`config.mk`:
```
export PLATFORM = asap7
export DESIGN_NAME = ts_surface_scanner
export DESIGN_NICKNAME = d
export VERILOG_FILES = /design/src/rtl/ts_surface_scanner.sv
export SDC_FILE = /design/constraint.sdc
export NUM_CORES = 1
export LEC_CHECK = 0
export BUFFER_PORTS_ARGS = -buffer_cell BUFx2_ASAP7_75t_R
export CAP_MARGIN = 40
export CORE_MARGIN = 2
export CORE_UTILIZATION = 60
export CORNER = BC
export DETAILED_ROUTE_END_ITERATION = 10
export GPL_ROUTABILITY_DRIVEN = 0
export GPL_TIMING_DRIVEN = 1
export PLACE_DENSITY = 0.88
export SYNTH_ARGS = -nofsm -noshare
export SYNTH_HDL_FRONTEND = slang
export SYNTH_SLANG_ARGS = --single-unit
```
`constraint.sdc`:
```
# times in ps, capacitances in fF
create_clock -name clk -period 578 [get_ports clk]
set_clock_uncertainty 10 [all_clocks]
set_input_delay 86.7 -clock clk [delete_from_list [all_inputs] [get_ports clk]]
set_output_delay 86.7 -clock clk [all_outputs]
set_load 1 [all_outputs]
```
`src/rtl/ts_surface_scanner.sv`:
```
// Scans the 16x16 timestamp memory once per start pulse and streams one 8-bit
// time-surface feature per cell, closing the frame with a recent-activity count.
module ts_surface_scanner #(
  parameter int unsigned WINDOW = 4096,
  parameter int unsigned SHIFT  = 4
) (
  input  logic        clk,
  input  logic        rst,
  input  logic        start,
  input  logic [15:0] now_ts,
  output logic [7:0]  bram_addr,
  input  logic [15:0] bram_dout,
  output logic        feat_valid,
  input  logic        feat_ready,
  output logic [7:0]  feat_data,
  output logic [7:0]  feat_addr,
  output logic        feat_last,
  output logic        busy,
  output logic        done,
  output logic [8:0]  active_count
);

  typedef enum logic {
    IDLE,
    SCAN
  } state_t;

  localparam logic [15:0] WIN = 16'(WINDOW);

  state_t      state, state_next;
  logic        done_next;
  logic        start_accept;

  logic [14:0] now_l;
  logic        s1;          // bram_addr holds a live request this cycle
  logic        s2;          // bram_dout holds data for s2_addr this cycle
  logic [7:0]  s2_addr;
  logic        all_issued;

  // Output queue: head entry drives the feat_* ports, two further skid slots
  // absorb the requests already in flight when downstream stalls.
  logic [7:0]  q_data [4];
  logic [7:0]  q_addr [4];
  logic [1:0]  wr_ptr, rd_ptr;
  logic [1:0]  cnt;

  logic        push, pop, last_hs, issue;
  logic [2:0]  occ;

  logic [14:0] age;
  logic [15:0] rem, shifted;
  logic        cell_active;
  logic [7:0]  feature;

  logic        unused_bits;
  assign unused_bits = now_ts[15];

  assign feat_valid = (cnt != 2'd0);
  assign feat_data  = q_data[rd_ptr];
  assign feat_addr  = q_addr[rd_ptr];
  assign feat_last  = feat_valid && (feat_addr == 8'hFF);
  assign busy       = (state == SCAN);

  always_comb begin
    age         = now_l - bram_dout[14:0];
    cell_active = !bram_dout[15] && ({1'b0, age} < WIN);
    rem         = WIN - 16'd1 - {1'b0, age};
    shifted     = rem >> SHIFT;
    feature     = '0;
    if (cell_active) begin
      feature = (shifted > 16'd255) ? 8'hFF : shifted[7:0];
    end
  end

  // A new address is issued only if every request already in flight, plus
  // this one, still fits in the queue after this cycle's pop.
  always_comb begin
    pop     = feat_valid && feat_ready;
    push    = s2;
    last_hs = pop && feat_last;
    occ     = 3'(cnt) + 3'(s1) + 3'(s2);
    issue   = (state == SCAN) && !all_issued && ((occ - 3'(pop)) <= 3'd2);
  end

  always_comb begin
    state_next   = state;
    done_next    = 1'b0;
    start_accept = 1'b0;
    case (state)
      IDLE: begin
        if (start) begin
          state_next   = SCAN;
          start_accept = 1'b1;
        end
      end
      SCAN: begin
        if (last_hs) begin
          state_next = IDLE;
          done_next  = 1'b1;
        end
      end
      default: state_next = IDLE;
    endcase
  end

  always_ff @(posedge clk or posedge rst) begin
    if (rst) begin
      state <= IDLE;
      done  <= 1'b0;
    end else begin
      state <= state_next;
      done  <= done_next;
    end
  end

  always_ff @(posedge clk or posedge rst) begin
    if (rst) begin
      now_l        <= '0;
      bram_addr    <= '0;
      s1           <= 1'b0;
      s2           <= 1'b0;
      s2_addr      <= '0;
      all_issued   <= 1'b0;
      active_count <= '0;
    end else begin
      s2      <= s1;
      s2_addr <= bram_addr;
      if (start_accept) begin
        now_l        <= now_ts[14:0];
        bram_addr    <= '0;
        s1           <= 1'b1;
        all_issued   <= 1'b0;
        active_count <= '0;
      end else begin
        if (issue) begin
          bram_addr  <= bram_addr + 8'd1;
          s1         <= 1'b1;
          all_issued <= (bram_addr == 8'd254);
        end else begin
          s1 <= 1'b0;
        end
        if (push && cell_active) begin
          active_count <= active_count + 9'd1;
        end
      end
    end
  end

  always_ff @(posedge clk or posedge rst) begin
    if (rst) begin
      for (int unsigned i = 0; i < 4; i++) begin
        q_data[i] <= '0;
        q_addr[i] <= '0;
      end
      wr_ptr <= '0;
      rd_ptr <= '0;
      cnt    <= '0;
    end else begin
      if (push) begin
        q_data[wr_ptr] <= feature;
        q_addr[wr_ptr] <= s2_addr;
        wr_ptr         <= wr_ptr + 2'd1;
      end
      if (pop) begin
        rd_ptr <= rd_ptr + 2'd1;
      end
      cnt <= cnt + 2'(push) - 2'(pop);
    end
  end

endmodule

```
`asap7_excerpts/config.mk`:
```
# Some lines of asap7/config.mk
# The design's config.mk overrides what is set with ?=.
export DONT_USE_CELLS          = *x1p*_ASAP7* *xp*_ASAP7*
export DONT_USE_CELLS          += SDF* ICG*
export IO_PLACER_H             ?= M4
export IO_PLACER_V             ?= M5
export MIN_ROUTING_LAYER       ?= M2
export MIN_CLK_ROUTING_LAYER   ?= M4
export MAX_ROUTING_LAYER       ?= M7
```
`asap7_excerpts/tech.lef`:
```
# Some lines of asap7/lef/asap7_tech_1x_201209.lef
LAYER M1
  TYPE ROUTING ;
  DIRECTION VERTICAL ;
  PITCH 0.036 ;
  WIDTH 0.018 ;
END M1
LAYER M2
  TYPE ROUTING ;
  DIRECTION HORIZONTAL ;
  WIDTH 0.018 ;
  PITCH 0.045 0.036 ;
END M2
LAYER M3
  TYPE ROUTING ;
  DIRECTION VERTICAL ;
  PITCH 0.036 ;
  WIDTH 0.018 ;
END M3
LAYER M4
  TYPE ROUTING ;
  DIRECTION HORIZONTAL ;
  PITCH 0.048 ;
  WIDTH 0.024 ;
END M4
LAYER M5
  TYPE ROUTING ;
  DIRECTION VERTICAL ;
  PITCH 0.048 ;
  WIDTH 0.024 ;
END M5
LAYER M6
  TYPE ROUTING ;
  DIRECTION HORIZONTAL ;
  PITCH 0.064 ;
  WIDTH 0.032 ;
END M6
LAYER M7
  TYPE ROUTING ;
  DIRECTION VERTICAL ;
  PITCH 0.064 ;
  WIDTH 0.032 ;
  TYPE ROUTING ;
  DIRECTION VERTICAL ;
END M7
# Some lines of asap7/lef/asap7sc7p5t_28_R_1x_220121a.lef
SITE asap7sc7p5t
  CLASS CORE ;
  SIZE 0.054 BY 0.270 ;
END asap7sc7p5t
```
`asap7_excerpts/setRC.tcl`:
```
# Some lines of asap7/setRC.tcl
# kohm/um and fF/um, for estimates until the routed wires are extracted.
set_layer_rc -layer M2 -resistance 4.62311E-02 -capacitance 1.84542E-01
set_layer_rc -layer M3 -resistance 3.63251E-02 -capacitance 1.53955E-01
set_layer_rc -layer M4 -resistance 2.03083E-02 -capacitance 1.89434E-01
set_layer_rc -layer M5 -resistance 1.93005E-02 -capacitance 1.71593E-01
set_layer_rc -layer M6 -resistance 1.18619E-02 -capacitance 1.76146E-01
set_layer_rc -layer M7 -resistance 1.25311E-02 -capacitance 1.47030E-01
set_wire_rc -signal -resistance 3.23151E-02 -capacitance 1.73323E-01
set_wire_rc -clock -resistance 5.13971E-02 -capacitance 1.44549E-01
```
`asap7_excerpts/cells.lib`:
```
/* Parts of the Liberty data used for synthesis and timing (excerpt, values as in the source).
   Cells: for some kinds of gate, the type with the most total area after synthesis of the first
   run. Some cells of the worst setup path after synthesis of the first run are included. Some of
   that path's arcs have their delay table, in full. Where several tables fit an arc's edges, the
   slowest sets its delay; tables that set no delay on this path are left out. Further tables are
   examples, with their first few index points only. All files have the units and conditions of the
   first. Everything else is left out. */
/* asap7/lib/NLDM/asap7sc7p5t_AO_RVT_FF_nldm_211120.lib.gz */
library (asap7sc7p5t_AO_RVT_FF_nldm_211120) {
  delay_model : table_lookup;
  capacitive_load_unit (1,ff);
  leakage_power_unit : "1pW";
  time_unit : "1ps";
  voltage_unit : "1V";
  nom_temperature : 0;
  nom_voltage : 0.77;
  operating_conditions (PVT_0P77V_0C) {
    process : 1;
    temperature : 0;
    voltage : 0.77;
  }
  lu_table_template (delay_template_7x7_x1) {
    variable_1 : input_net_transition;
    variable_2 : total_output_net_capacitance;
  }
  cell (AO21x1_ASAP7_75t_R) {
    area : 0.08748;
    leakage_power () {
      value : 82.0151;
    }
    pin (Y) {
      direction : output;
      function : "(A1 * A2) + (B)";
    }
    pin (A1) {
      direction : input;
      capacitance : 0.620008;
    }
    pin (A2) {
      direction : input;
      capacitance : 0.634173;
    }
    pin (B) {
      direction : input;
      capacitance : 0.634463;
    }
  }
  cell (AO221x1_ASAP7_75t_R) {
    area : 0.1458;
    pin (Y) {
      direction : output;
      function : "(A1 * A2) + (B1 * B2) + (C)";
      timing () {
        related_pin : "B1";
        timing_sense : positive_unate;
        timing_type : combinational;
        when : "(A1 * !A2 * B2 * !C)";
        cell_fall (delay_template_7x7_x1) {
          index_1 ("5, 10, 20, 40, 80, 160, 320");
          index_2 ("0.72, 1.44, 2.88, 5.76, 11.52, 23.04, 46.08");
          values ( \
            "18.9433, 21.4987, 25.7485, 33.1131, 46.804, 73.5216, 126.769", \
            "20.1739, 22.728, 26.9718, 34.3538, 48.0323, 74.7578, 128.008", \
            "22.983, 25.516, 29.7602, 37.0739, 50.7698, 77.4887, 130.735", \
            "27.4806, 30.0588, 34.447, 41.9066, 55.4943, 82.2339, 135.474", \
            "33.7214, 36.3988, 40.7846, 48.3255, 62.1979, 89.0992, 142.342", \
            "42.3718, 45.2778, 49.8501, 57.498, 71.3499, 98.2934, 151.897", \
            "54.7402, 57.9834, 62.9712, 70.942, 84.9556, 111.766, 165.173" \
          );
        }
      }
    }
    pin (A1) {
      direction : input;
      capacitance : 0.524398;
    }
    pin (A2) {
      direction : input;
      capacitance : 0.490212;
    }
    pin (B1) {
      direction : input;
      capacitance : 0.570435;
    }
    pin (B2) {
      direction : input;
      capacitance : 0.537586;
    }
    pin (C) {
      direction : input;
      capacitance : 0.534412;
    }
  }
}
/* asap7/lib/NLDM/asap7sc7p5t_INVBUF_RVT_FF_nldm_220122.lib.gz */
library (asap7sc7p5t_INVBUF_RVT_FF_nldm_211120) {
  lu_table_template (delay_template_7x7_x1) {
    variable_1 : input_net_transition;
    variable_2 : total_output_net_capacitance;
  }
  cell (BUFx6f_ASAP7_75t_R) {
    area : 0.1458;
    pin (Y) {
      direction : output;
      function : "A";
      timing () {
        related_pin : "A";
        timing_sense : positive_unate;
        timing_type : combinational;
        cell_fall (delay_template_7x7_x1) {
          index_1 ("5, 10, 20, 40, 80, 160, 320");
          index_2 ("2.88, 5.76, 11.52, 23.04, 46.08, 92.16, 184.32");
          values ( \
            "11.6621, 13.293, 16.0337, 20.8956, 30.1405, 48.369, 84.7359", \
            "13.3651, 14.9841, 17.745, 22.5971, 31.841, 50.0699, 86.4332", \
            "16.4406, 18.0847, 20.795, 25.6444, 34.9128, 53.1437, 89.5148", \
            "20.8547, 22.59, 25.426, 30.38, 39.6808, 57.9089, 94.2168", \
            "27.0463, 28.9333, 31.9833, 37.1106, 46.4456, 64.7215, 101.006", \
            "35.7222, 37.8226, 41.1084, 46.4533, 55.8543, 74.0139, 110.301", \
            "48.2373, 50.5824, 54.2681, 60.1279, 69.7688, 87.9994, 124.265" \
          );
        }
      }
    }
    pin (A) {
      direction : input;
      capacitance : 1.33316;
    }
  }
}
/* asap7/lib/NLDM/asap7sc7p5t_OA_RVT_FF_nldm_211120.lib.gz */
library (asap7sc7p5t_OA_RVT_FF_nldm_211120) {
  cell (OA21x2_ASAP7_75t_R) {
    area : 0.10206;
    leakage_power () {
      value : 118.393;
    }
    pin (Y) {
      direction : output;
      function : "(A1 * B) + (A2 * B)";
    }
    pin (A1) {
      direction : input;
      capacitance : 0.618357;
    }
    pin (A2) {
      direction : input;
      capacitance : 0.64849;
    }
    pin (B) {
      direction : input;
      capacitance : 0.636321;
    }
  }
}
/* asap7/lib/NLDM/asap7sc7p5t_SIMPLE_RVT_FF_nldm_211120.lib.gz */
library (asap7sc7p5t_SIMPLE_RVT_FF_nldm_250407) {
  lu_table_template (delay_template_7x7) {
    variable_1 : input_net_transition;
    variable_2 : total_output_net_capacitance;
  }
  cell (NAND2x1_ASAP7_75t_R) {
    area : 0.08748;
    cell_leakage_power : 73.0228;
    leakage_power () {
      value : 73.0228;
    }
    pin (Y) {
      direction : output;
      function : "(!A) + (!B)";
    }
    pin (A) {
      direction : input;
      capacitance : 1.07898;
    }
    pin (B) {
      direction : input;
      capacitance : 1.08055;
    }
  }
  cell (NAND3x1_ASAP7_75t_R) {
    area : 0.16038;
    pin (Y) {
      direction : output;
      function : "(!A) + (!B) + (!C)";
      timing () {
        related_pin : "B";
        timing_sense : negative_unate;
        timing_type : combinational;
        cell_rise (delay_template_7x7) {
          index_1 ("5, 10, 20, 40, 80, 160, 320");
          index_2 ("0.72, 1.44, 2.88, 5.76, 11.52, 23.04, 46.08");
          values ( \
            "9.29711, 11.3301, 15.2673, 22.9821, 38.251, 68.6799, 129.47", \
            "10.8462, 12.8956, 16.8746, 24.6439, 39.953, 70.4034, 131.218", \
            "13.9325, 16.2046, 20.2144, 28.0145, 43.3992, 73.892, 134.72", \
            "18.5257, 21.4435, 26.4983, 34.9429, 50.3349, 80.8865, 141.761", \
            "25.4199, 29.159, 35.8244, 46.7316, 64.3232, 94.9931, 155.924", \
            "36.1234, 40.9878, 49.5205, 63.8325, 86.8604, 122.878, 184.334", \
            "53.5015, 59.7318, 70.8707, 89.6296, 119.432, 167.035, 240.148" \
          );
        }
      }
    }
    pin (A) {
      direction : input;
      capacitance : 1.42068;
    }
    pin (B) {
      direction : input;
      capacitance : 1.38196;
    }
    pin (C) {
      direction : input;
      capacitance : 1.33341;
    }
  }
}
/* asap7/lib/NLDM/asap7sc7p5t_SEQ_RVT_FF_nldm_220123.lib */
library (asap7sc7p5t_SEQ_RVT_FF_nldm_220123) {
  power_lut_template (passive_power_template_7x1) {
    variable_1 : input_transition_time;
  }
  cell (DFFASRHQNx1_ASAP7_75t_R) {
    area : 0.37908;
    leakage_power () {
      value : 190.671;
    }
    pin (QN) {
      direction : output;
      function : "IQN";
    }
    pin (CLK) {
      direction : input;
      capacitance : 0.503152;
      internal_power () {
        when : "(!D * !RESETN * !SETN * !QN)";
        rise_power (passive_power_template_7x1) {
          index_1 ("5, 10");
          values ( \
            "0.3345, 0.32966" \
          );
        }
      }
    }
    pin (D) {
      direction : input;
      capacitance : 0.623429;
    }
    pin (RESETN) {
      direction : input;
      capacitance : 0.802909;
    }
    pin (SETN) {
      direction : input;
      capacitance : 1.16446;
    }
    ff (IQN,IQNN) {
      clear : "!SETN";
      clocked_on : "CLK";
      next_state : "!D";
      preset : "!RESETN";
    }
  }
}
```
# [After elaboration in Yosys (flattened, before gate mapping)]
# Index checks and enable logic that the tools add are counted.
[word_totals] ff_bits=115 output_inout_bits=37
[classes] n_addsub=11 magnitude_cmp=6 eq_ne=2 n_mux=26 bitwise=3 reduce_logical=13
[op_table] cell="8-bit 2-to-1 mux" n=9
[op_table] cell="32-bit bitwise mux" n=2
[op_table] cell="8-bit binary-select mux with 2-bit select" n=2
[op_table] cell="9-bit 2-to-1 mux" n=2
[op_table] cell="8-bit demux with 2-bit select" n=1
[op_table] cell="8-bit == test, second input constant" n=2
[op_table] cell="12-bit by 15-bit subtractor with 16-bit output, first input constant" n=1
[op_table] cell="15-bit by 13-bit less-than comparator with 1-bit output, second input constant" n=1
[op_table] cell="15-bit subtractor" n=1
[op_table] cell="12-bit by 8-bit greater-than comparator with 1-bit output, second input constant" n=1
[op_table] cell="9-bit by 1-bit adder with 9-bit output, second input constant" n=1
[op_table] cell="1-bit 2-to-1 mux" n=9
[op_table] cell="8-bit by 1-bit adder with 8-bit output, second input constant" n=1
[op_table] cell="1-bit logical AND" n=8
[op_table] cell="3-bit >= comparator, second input constant" n=2
[op_table] cell="2-bit inverter with 3-bit output" n=2
[op_table] cell="2-bit nonzero test" n=3
[op_table] cell="2-bit by 1-bit adder with 2-bit output, second input constant" n=2
[op_table] cell="2-bit by 1-bit adder with 3-bit output" n=1
[op_table] cell="3-bit by 1-bit adder with 3-bit output" n=1
[op_table] cell="3-bit by 2-bit less-or-equal comparator with 1-bit output, second input constant" n=1
[op_table] cell="3-bit by 1-bit less-than comparator with 1-bit output, second input constant" n=1
[op_table] cell="3-bit by 1-bit subtractor with 3-bit output" n=1
[op_table] cell="2-bit by 1-bit adder with 2-bit output" n=1
[op_table] cell="other kinds (4)" n=5

# [Logic depth before layout (Yosys ltp)]
# Gate-level depths: netlist of the first run.
[depth] ltp_word=9 ltp_mapped=10

# [Worst setup path before layout of the first run]
# Ideal clock, no wire load.
[synth_path] path_type="in2reg" startpoint="input bram_dout[10]" endpoint="register active_count[8]" t_arrival_ps=296.6 required_time_ps=553.1 path_slack_ps=256.5 stages=9 n_path_buf=1 cell_sequence="XOR2x2 -> AND4x2 -> AND4x1 -> NAND2x1 -> NAND3x1 -> AOI211x1 -> BUFx6f -> AO221x1 -> NAND2x2"
[synth_via] elab_chain_len=5
[synth_lines] element="from (decl)" line="12" source="input logic [15:0] bram_dout,"
[synth_lines] element="15-bit subtractor" line="65" source="age = now_l - bram_dout[14:0];"
[synth_lines] element="15-bit by 13-bit less-than comparator with 1-bit output" line="66" source="cell_active = !bram_dout[15] && ({1'b0, age} < WIN);"
[synth_lines] element="1-bit logical AND" line="66"
[synth_lines] element="1-bit logical AND" line="142" source="if (push && cell_active) begin"
[synth_lines] element="2-bit nonzero test (no line)"
[synth_lines] element="to (signal assigned)" line="143" source="active_count <= active_count + 9'd1;"
[synth_lines] element="to (decl)" line="20" source="output logic [8:0] active_count"
# No other way between the ends.
# A chain may end at the register's enable or synchronous reset.

# [Final worst setup path of the first run]
[layout_path] startpoint="register rd_ptr[1]" endpoint="output feat_last"
[layout_via] elab_chain_len=6
[layout_lines] element="from (decl)" line="44" source="logic [1:0] wr_ptr, rd_ptr;"
[layout_lines] element="from (signal assigned)" line="165" source="rd_ptr <= rd_ptr + 2'd1;"
[layout_lines] element="2-bit inverter with 3-bit output (implied by the code)" line="60" source="assign feat_addr = q_addr[rd_ptr];"
[layout_lines] element="8-bit binary-select mux with 2-bit select" line="60"
[layout_lines] element="8-bit 2-to-1 mux (implied by the code) (2 in a row)" line="60"
[layout_lines] element="8-bit == test" line="61" source="assign feat_last = feat_valid && (feat_addr == 8'hFF);"
[layout_lines] element="1-bit logical AND" line="61"
[layout_lines] element="to (decl)" line="17" source="output logic feat_last,"
# No other way between the ends. The select of a mux whose other input is x is not followed.

# [Cells and area after synthesis of the first run, for the excerpt's cell types]
[synth_cell_usage] lib_cell="DFFASRHQNx1" n=115 total_area_um2=43.594
[synth_cell_usage] lib_cell="AO21x1" n=71 total_area_um2=6.211
[synth_cell_usage] lib_cell="NAND2x1" n=66 total_area_um2=5.774
[synth_cell_usage] lib_cell="OA21x2" n=39 total_area_um2=3.980
[synth_cell_usage] lib_cell="NAND3x1" n=2 total_area_um2=0.321
[synth_cell_usage] lib_cell="AO221x1" n=2 total_area_um2=0.292
[synth_cell_usage] lib_cell="BUFx6f" n=2 total_area_um2=0.292
[synth_cell_usage] lib_cell="other types (34)" n=362 total_area_um2=34.773
[synth_cell_usage] lib_cell="total" n=659 total_area_um2=95.237

# [Cell delays on the worst setup path before layout of the first run]
# Ideal clock, no wire load.
[synth_path_start] path_type="in2reg" port_arrival_ps=86.7
[synth_arcs] lib_cell="XOR2x2" arc="B -> Y" edge_in_out="fall -> rise" in_slew_ps=0.0 fanout=6 output_load_fF=4.44 arc_delay_ps=27.2
[synth_arcs] lib_cell="AND4x2" arc="D -> Y" edge_in_out="rise -> rise" in_slew_ps=17.9 fanout=2 output_load_fF=1.88 arc_delay_ps=28.7
[synth_arcs] lib_cell="AND4x1" arc="A -> Y" edge_in_out="rise -> rise" in_slew_ps=13.6 fanout=1 output_load_fF=1.08 arc_delay_ps=22.6
[synth_arcs] lib_cell="NAND2x1" arc="B -> Y" edge_in_out="rise -> fall" in_slew_ps=12.6 fanout=2 output_load_fF=1.97 arc_delay_ps=9.7
[synth_arcs] lib_cell="NAND3x1" arc="B -> Y" edge_in_out="fall -> rise" in_slew_ps=14.1 fanout=2 output_load_fF=1.92 arc_delay_ps=15.6
[synth_arcs] lib_cell="AOI211x1" arc="A2 -> Y" edge_in_out="rise -> fall" in_slew_ps=21.6 fanout=10 output_load_fF=6.74 arc_delay_ps=40.9
[synth_arcs] lib_cell="BUFx6f" arc="A -> Y" edge_in_out="fall -> fall" in_slew_ps=69.7 fanout=10 output_load_fF=10.60 arc_delay_ps=29.8
[synth_arcs] lib_cell="AO221x1" arc="B1 -> Y" edge_in_out="fall -> fall" in_slew_ps=14.4 fanout=1 output_load_fF=2.04 arc_delay_ps=25.7
[synth_arcs] lib_cell="NAND2x2" arc="A -> Y" edge_in_out="fall -> rise" in_slew_ps=15.4 fanout=1 output_load_fF=0.62 arc_delay_ps=9.6
[synth_path_end] t_arrival_ps=296.6 required_time_ps=553.1 path_slack_ps=256.5

==> flow_metrics.py, run 1 <==
metrics = {
    "setup_path": {
        "crit_path_start": "rd_ptr[1]",
        "end_kind": "output pin",
        "slowest_stage": "DFFASRHQNx1",
        "cp_num_buf_inv": 2,
        "start_kind": "flip-flop",
        "r2r-end": "active_count[1]",
        "crit_chain": "INVx1 -> OA211x2 -> AO21x1 -> AND4x1 -> AND4x1 -> BUFx2",
        "arrival_ps": 323,
        "crit_top_cell": "AND4x1",
        "cp_num_cells": 6,
        "rr_worst_depth": 8,
        "worstSetupEndpoint": "feat_last",
        "worstSetupPathType": "reg -> out",
        "worstPathMaxFanout": 18,
        "max_stage_delay_ps": 87,
        "ff2ff_setup_slack_ps": 216,
        "critical-path-top-delay-family": "flip-flops",
        "cp_data_required_time_ps": 481,
        "r2r_start": "now_l[9]",
    },
    "power": {
        "p_leak_nw": 62.5,
        "power_mw": 0.727,
        "peakVddDrop_uv": 2380,
        "p_per_area_nw_per_um2": 6500,
    },
    "cells_and_area": {
        "antenna_cells": 0,
        "drive_gt1_frac": 0.320,
        "area_growth_pct": 17.4,
        "finish.net_count": 871,
    },
    "grt": {
        "grt_pass1_vias": 6168,
        "grt_max_degree": 116,
        "grtUsageTotal": 0.0816,
        "overflow": 0,
        "grt_pass1_wl_um": 3010,
    },
    "synthesis": {
        "synth-seq-cells": 115,
        "synthTopCellsByCount": "115 x DFFASRHQNx1, 71 x AO21x1, 67 x INVx1",
        "synth_warnings": 1,
        "synth_top_area_share": 0.458,
        "synth_area_per_cell_um2": 0.145,
        "ys_seq_area_frac": 0.458,
        "ys_types": 41,
        "synth_area_um2": 95.2,
        "synth.area.top_cells": "DFFASRHQNx1 46%, AO21x1 6.5%, NAND2x1 6.1%",
        "yosysMostFrequentCell": "DFFASRHQNx1",
        "async_flop_share": 1.00,
        "yosys.area.top_type": "DFFASRHQNx1",
        "syn_inst": 659,
        "ys.flop_type": "DFFASRHQNx1",
    },
    "clock_tree": {
        "cts_resized": 0,
        "clkSlewWorstSetupHoldPaths_ps": 11,
        "htree_levels": 4,
        "cts_hold_buf": 0,
        "postCtsSetupBuffers": 0,
        "cts_buffers": 17,
        "root_buffer": "BUFx4",
        "cts_tree": "done",
        "cts_sinks": 115,
        "cts_max_path_buffers": 2,
        "clk_latency_ps": 63,
    },
    "floorplan": {
        "rows": 46,
        "start_util": 0.612,
        "io_pins": 73,
        "die_area_um2": 275,
        "die_y_um": 16.6,
        "chipWidth_um": 16.6,
        "core_area_um2": 156,
    },
    "drt": {
        "initialDrtViolationCount": 210,
        "vias_per_cell": 6.92,
        "wire_per_inst_um": 1.95,
        "wl_um": 1840,
        "num_vias": 6502,
        "ant_nets": 0,
        "drc_errors": 0,
        "first_pass_iters": 4,
    },
    "sta": {
        "period_share": 0.727,
        "min_period_ps": 420,
        "setup-violations-final": 0,
        "hold_viol": 0,
        "fin_tns_setup_ps": 0,
        "tightest_slew_ps": 188,
        "slew_headroom": 0.411,
        "drv_slew": 0,
        "grt_setup_unrepaired": "false",
        "max_freq_mhz": 2380,
    },
    "worst_hold_path": {
        "worstHoldPathType": "in -> reg",
    },
    "placed_design": {
        "dp_hpwl_um": 1320,
        "numPortBuffers": 71,
    },
    "flow_run": {
        "maxCapViolCount": 0,
    },
    "status": {
        "status": "finished, final reports clean",
    },
}
## placed cells by master (no fill, tap or decap), types with 4 or more instances in the layout
cell type | Yosys | layout
BUFx10 | 0 | 17
OR2x2 | 8 | 8
XOR2x2 | 12 | 12
AND3x1 | 27 | 27
AO21x1 | 71 | 71
OR4x1 | 6 | 6
AND2x2 | 40 | 40
XNOR2x2 | 16 | 16
AOI21x1 | 22 | 22
OA21x2 | 39 | 39
AO31x2 | 6 | 6
INVx4 | 0 | 5
MAJx2 | 8 | 8
OA211x2 | 20 | 20
DFFASRHQNx1 | 115 | 115
INVx1 | 67 | 66
AND4x2 | 4 | 4
BUFx2 | 31 | 71
OR5x1 | 4 | 4
NAND2x1 | 66 | 66
NOR2x1 | 42 | 42
OR3x1 | 12 | 12
OAI21x1 | 6 | 6
AND4x1 | 7 | 7
TIEHIx1 | 1 | 115
## where the power goes
group          leakage [nW]  total [mW]  internal [mW]  switching [mW]
Sequential             12.3       0.207          0.191          0.0157
Clock                  4.94       0.366          0.230           0.136
Combinational          45.2       0.154         0.0718          0.0821
Total                  62.5       0.727          0.493           0.234
## how the worst min path moves through the flow
| stage | from | to | slack [ps] | cells after the start |
|---|---|---|---|---|
| 2_1_floorplan | s1 | push | 26 | 1 |
| 3_3_place_gp | s1 | push | 27 | 1 |
| 3_5_place_dp | s1 | push | 28 | 1 |
| 4_1_cts | start | all_issued | 25 | 2 |
| 5_1_grt | start | all_issued | 22 | 2 |
| 6_report | start | all_issued | 24 | 2 |
## final cells by class
type,count,area [um^2]
Clock buffer,23,4.59
Inverter,67,2.95
Multi-Input combinational cell,443,46.1
Tap cell,92,2.68
Timing Repair Buffer,76,6.02
Sequential cell,115,43.6
Fill cell,739,43.8
Tie cell,115,5.03
Clock inverter,9,0.787
## metal layers
layer  wire (um)  track usage  vias to the layer above
M1             -            -                     2452
M2           579        0.161                     3563
M3           980        0.177                      417
M4           225       0.0371                       70
M5            50       0.0204                        0
M6             0            0                        0
M7             0            0                        -
## cells by family (layout without fill, tap and decap cells)
group / count (synthesis) / after routing / share of synthesized area
AOI/OAI and AO/OA: 181 / 181 / 0.209
xor gates and xnor gates: 29 / 29 / 0.0490
adders and majority gates: 8 / 8 / 0.0110
buffers and inverters: 100 / 175 / 0.0576
DFF: 115 / 115 / 0.458
other: 1 / 115 / 0.000459
and+or+nand+nor: 225 / 225 / 0.216
## through the flow
stage,hold slack [ps],utilization,area (um^2),setup slack (ps),std cells
CTS,24.6,0.716,111,156,939
global route,21.6,0.718,112,143,940
finish,23.8,0.718,112,158,940
floorplan,26.0,-,100,257,773
global placement,26.8,0.680,106,185,906
detailed placement,27.6,0.682,106,180,907
## registers in the layout, summed over array words and instances, names as in the netlist, 2 cells and up
signal        count
active_count      9
bram_addr         8
cnt               2
now_l            15
q_addr           32
q_data           32
rd_ptr            2
s2_addr           8
wr_ptr            2
Power figures use the tool's default switching activity.
==> run 2, diff against run 1 <==
- CORE_UTILIZATION: 60 -> 54
- PLACE_DENSITY: 0.88 -> 0.84
- clock period: 578 -> 380 ps (I/O delays scaled with it)
==> run 2 against run 1 <==
Sequential share of layout area decreased by 0.46 points. Non-clock buffer count increased by 19. Largest cell class unchanged. Critical path depth increased by 1. Via count decreased by 0.49%. Die area increased by 8.4%. Cell count increased by 2.4%. Hold slack got worse by 15 ps. First-iteration DRC count decreased by 9.0%. Utilization decreased by 5.6 points. Highest routed layer unchanged. Combinational power increased by 66%. Register-to-register slack got worse by 150 ps. Setup slack got worse by 130 ps.
==> flow_metrics.py, run 2 (same netlist as run 1, synthesis figures left out) <==
metrics = {
    "floorplan": {
        "die_y_um": 17.3,
        "chipWidth_um": 17.3,
        "start_util": 0.558,
        "rows": 48,
        "io_pins": 73,
        "core_area_um2": 171,
        "die_area_um2": 299,
    },
    "setup_path": {
        "ff2ff_setup_slack_ps": 69,
        "cp_num_cells": 7,
        "worstSetupPathType": "reg -> out",
        "critical-path-top-delay-family": "simple AND/OR/NAND/NOR gates",
        "cp_data_required_time_ps": 313,
        "r2r_start": "now_l[5]",
        "r2r-end": "active_count[1]",
        "crit_chain": "BUFx6f -> NAND2x1 -> OA211x2 -> AO21x1 -> AND4x1 -> AND4x1 -> BUFx2",
        "start_kind": "flip-flop",
        "rr_worst_depth": 8,
        "crit_top_cell": "AND4x1",
        "end_kind": "output pin",
        "worstPathMaxFanout": 66,
        "cp_num_buf_inv": 2,
        "slowest_stage": "DFFASRHQNx1",
        "max_stage_delay_ps": 42,
        "arrival_ps": 282,
    },
    "drt": {
        "wl_um": 1790,
        "wire_per_inst_um": 1.86,
        "wl_m3_um": 879,
        "initialDrtViolationCount": 191,
        "drc_errors": 0,
        "vias_per_cell": 6.72,
        "wl_m2_um": 634,
        "first_pass_iters": 3,
        "num_vias": 6470,
        "wl_m4_um": 226,
        "ant_nets": 0,
    },
    "sta": {
        "setup-violations-final": 0,
        "max_freq_mhz": 2870,
        "drv_slew": 0,
        "fin_tns_setup_ps": 0,
        "min_period_ps": 349,
        "slew_headroom": 0.478,
        "tightest_slew_ps": 167,
        "grt_setup_unrepaired": "false",
        "period_share": 0.918,
        "hold_viol": 0,
    },
    "clock_tree": {
        "cts_sinks": 115,
        "clkSlewWorstSetupHoldPaths_ps": 10,
        "htree_levels": 4,
        "root_buffer": "BUFx4",
        "cts_tree": "done",
        "cts_max_path_buffers": 2,
        "cts_buffers": 17,
        "clk_latency_ps": 62,
    },
    "grt": {
        "grt_pass1_wl_um": 2890,
        "grt_pass1_vias": 5872,
        "grtUsageTotal": 0.0733,
        "overflow": 0,
        "grt_max_degree": 116,
    },
    "cells_and_area": {
        "top_regs": "q_addr x32, q_data x32, now_l x15",
        "final_cell_mix": "115 x DFFASRHQNx1, 115 x TIEHIx1, 91 x BUFx2",
        "fillers": 824,
        "antenna_cells": 0,
        "finish.net_count": 890,
        "area_growth_pct": 18.8,
        "drive_gt1_frac": 0.334,
        "fin_area_um2": 113,
    },
    "worst_hold_path": {
        "worstHoldPathType": "in -> reg",
        "hold-path-endpoint": "all_issued",
        "hold_path.startpoint": "start",
        "holdPathStages": 3,
    },
    "power": {
        "peakVddDrop_uv": 3950,
        "p_per_area_nw_per_um2": 9620,
        "p_leak_nw": 63.1,
    },
    "placed_design": {
        "dp_hpwl_um": 1250,
        "post_dp_cell_area_um2": 106,
        "numPortBuffers": 71,
    },
    "status": {
        "status": "finished, final reports clean",
    },
    "flow_run": {
        "maxCapViolCount": 0,
    },
}
[run 2: cell types whose count changed in the layout (fill, tap and decap cells not counted)]
cell	previous run	this run
BUFx2	71	91
INVx5	2	1
BUFx8	3	4
BUFx12	3	2
BUFx3	2	4
BUFx6f	1	2
INVx4	5	1
INVx3	2	4
BUFx10	17	16
[run 2: per-layer routing]
layer | up-vias | track usage | share of wire
M7 | - | 0 | 0
M6 | 0 | 0 | 0
M5 | 0 | 0.0203 | 0.028
M4 | 52 | 0.0340 | 0.13
M3 | 397 | 0.145 | 0.49
M2 | 3531 | 0.159 | 0.35
M1 | 2490 | - | -
[run 2: per-stage QoR]
stage	worst slack [ps]	power [mW]	instances	utilization	hold slack, ps
2_1_floorplan	86.9	0.500	773	-	26.0
6_report	31.0	1.09	963	0.662	8.78
3_5_place_dp	59.1	0.550	913	0.623	28.5
4_1_cts	43.4	1.09	961	0.660	6.48
3_3_place_gp	60.8	0.548	913	0.623	27.2
5_1_grt	26.3	1.12	963	0.662	5.48
[run 2: tightest hold or removal path, cell delays in order]
cell and delay, ps:
BUFx2 10, BUFx2 15, AOI22x1 8
[run 2: cell type report]
type                    count  area [um^2]  share of cell area
clock inverters             6        0.481             0.00425
repair buffers             95         7.38              0.0652
tie cells                 115         5.03              0.0445
well taps                  96         2.80              0.0248
multi-input cells         443         46.1               0.408
clock buffers              26         4.75              0.0420
inverters                  67         2.95              0.0260
flip-flops and latches    115         43.6               0.385
[run 2: how the worst max path moves through the flow]
stage / start / end
6_report: rd_ptr[0] / feat_last
5_1_grt: rd_ptr[0] / feat_last
4_1_cts: rd_ptr[0] / feat_last
3_5_place_dp: bram_dout[5] / active_count[1]
3_3_place_gp: bram_dout[5] / active_count[1]
2_1_floorplan: now_l[11] / active_count[8]
[run 2: repair_timing]
item	in CTS	in global routing
gates resized for setup	0	0
hold buffers	16	1
endpoints found under the hold margin	16	17
setup buffers	0	0
[run 2: power breakdown]
part	total [mW]	switching (mW)	internal, mW
registers	0.293	0.00215	0.291
clock network	0.540	0.191	0.349
logic	0.255	0.145	0.110
==> run 3, diff against run 2 <==
- CORE_UTILIZATION: 54 -> 45
- PLACE_DENSITY: 0.84 -> 0.74
==> run 3 against run 2 <==
Combinational power about the same. Sequential share of layout area about the same. Clock-buffer cell count increased by 2. Setup slack improved by 21 ps. First-iteration DRC count decreased by 4.2%. Global-route usage decreased by 0.78 points.
==> flow_metrics.py, run 3 (same netlist as run 1, synthesis figures left out) <==
metrics = {
    "power": {
        "p_clk_frac": 0.495,
        "p_leak_nw": 62.8,
        "swShare": 0.305,
        "power_frac_seq": 0.270,
        "peakVddDrop_uv": 5950,
        "switchingPower_mw": 0.331,
        "comb_power_share": 0.235,
        "p_per_area_nw_per_um2": 9610,
        "p_int_mw": 0.755,
    },
    "grt": {
        "grt_pass1_wl_um": 2960,
        "overflow": 0,
        "grt_pass1_vias": 5958,
        "grtUsageTotal": 0.0656,
        "grt_max_degree": 49,
    },
    "sta": {
        "max_freq_mhz": 3050,
        "grt_setup_unrepaired": "false",
        "fin_tns_setup_ps": 0,
        "min_period_ps": 328,
        "setup-violations-final": 0,
        "tightest_slew_ps": 161,
        "slew_headroom": 0.498,
        "drv_slew": 0,
        "hold_viol": 0,
        "period_share": 0.863,
    },
    "drt": {
        "wl_um": 1810,
        "wl_m2_um": 668,
        "wl_m4_um": 189,
        "initialDrtViolationCount": 183,
        "drc_errors": 0,
        "ant_nets": 0,
        "wl_m3_um": 901,
        "wire_per_inst_um": 1.86,
        "first_pass_iters": 3,
        "num_vias": 6367,
        "vias_per_cell": 6.56,
    },
    "cells_and_area": {
        "finish.net_count": 889,
        "top_regs": "q_addr x32, q_data x32, now_l x15",
        "area_growth_pct": 18.7,
        "final_cell_mix": "115 x DFFASRHQNx1, 115 x TIEHIx1, 92 x BUFx2",
        "drive_gt1_frac": 0.332,
        "antenna_cells": 0,
        "fillers": 1045,
        "final_core_util": 0.546,
    },
    "setup_path": {
        "cp_data_required_time_ps": 313,
        "arrival_ps": 261,
        "start_kind": "flip-flop",
        "worstSetupPathType": "reg -> out",
        "worstPathMaxFanout": 48,
        "end_kind": "output pin",
    },
    "floorplan": {
        "die_y_um": 18.5,
        "io_pins": 73,
        "start_util": 0.460,
        "die_area_um2": 344,
        "core_area_um2": 207,
        "rows": 53,
        "chipWidth_um": 18.5,
    },
    "clock_tree": {
        "postCtsSetupBuffers": 0,
        "cts_tree": "done",
        "root_buffer": "BUFx4",
        "cts_max_path_buffers": 2,
        "htree_levels": 4,
        "clkSlewWorstSetupHoldPaths_ps": 11,
        "cts_sinks": 115,
        "clk_latency_ps": 61,
        "cts_buffers": 17,
    },
    "placed_design": {
        "numPortBuffers": 71,
        "dp_hpwl_um": 1280,
    },
    "worst_hold_path": {
        "worstHoldPathType": "in -> reg",
    },
    "flow_run": {
        "maxCapViolCount": 0,
    },
    "status": {
        "status": "finished, final reports clean",
    },
}
[run 3: metal layers]
layer / track usage / share of wire
M2: 0.143 / 0.37
M6: 0 / 0
M5: 0.0167 / 0.025
M4: 0.0277 / 0.10
M3: 0.133 / 0.50
M7: 0 / 0
[run 3: worst paths after layout]
| path | from | end | slack [ps] | cells after the start |
|---|---|---|---|---|
| max in group asynchronous | rst | wr_ptr[1] | 254 | 3 |
| max | rd_ptr[0] | feat_last | 52 | 7 |
| min in group asynchronous | rst | now_l[6] | 17 | 2 |
| min | start | all_issued | 9 | 3 |
| max reg2reg | now_l[9] | active_count[8] | 58 | 9 |
| min reg2reg | s1 | push | 28 | 1 |
[run 3: metrics by stage]
step | worst slack (ps) | hold slack (ps) | cell area (um^2) | instances | power (mW)
after floorplan | 86.9 | 26.0 | 100 | 773 | 0.500
after global placement | 52.1 | 26.9 | 107 | 924 | 0.553
after detailed placement | 49.5 | 27.0 | 107 | 924 | 0.555
after CTS | 50.5 | 7.27 | 113 | 970 | 1.09
after global routing | 39.5 | 5.87 | 113 | 970 | 1.12
final | 52.2 | 8.61 | 113 | 970 | 1.09
[run 3: area by class of cell]
cell class	count	area, um^2	area share
clock buffers	28	4.96	0.0439
clock inverters	2	0.160	0.00142
inverters	67	2.95	0.0261
multi-input cells	443	46.1	0.408
flip-flops and latches	115	43.6	0.386
well taps	106	3.09	0.0273
tie cells	115	5.03	0.0445
repair buffers	94	7.13	0.0631
[run 3: repair_timing]
action                    CTS  global route
gates resized for setup     0             0
hold buffers               16             0
hold endpoints to repair   16             0
[run 3: power by group through the flow]
| stage | sequential [mW] | combinational, mW | clock, mW |
|---|---|---|---|
| CTS | 0.294 | 0.259 | 0.542 |
| finish | 0.293 | 0.255 | 0.538 |
| floorplan | 0.300 | 0.200 | 0 |
| detailed placement | 0.300 | 0.256 | 0 |
| global route | 0.293 | 0.272 | 0.558 |
| global placement | 0.299 | 0.254 | 0 |
[run 3: worst max-delay path, cell delays in order (launching register included)]
cell and delay [ps]:
DFFASRHQNx1 45, BUFx6f 32, NAND2x1 14, OA211x2 20, AO21x1 14, AND4x1 24
AND4x1 28, BUFx2 17
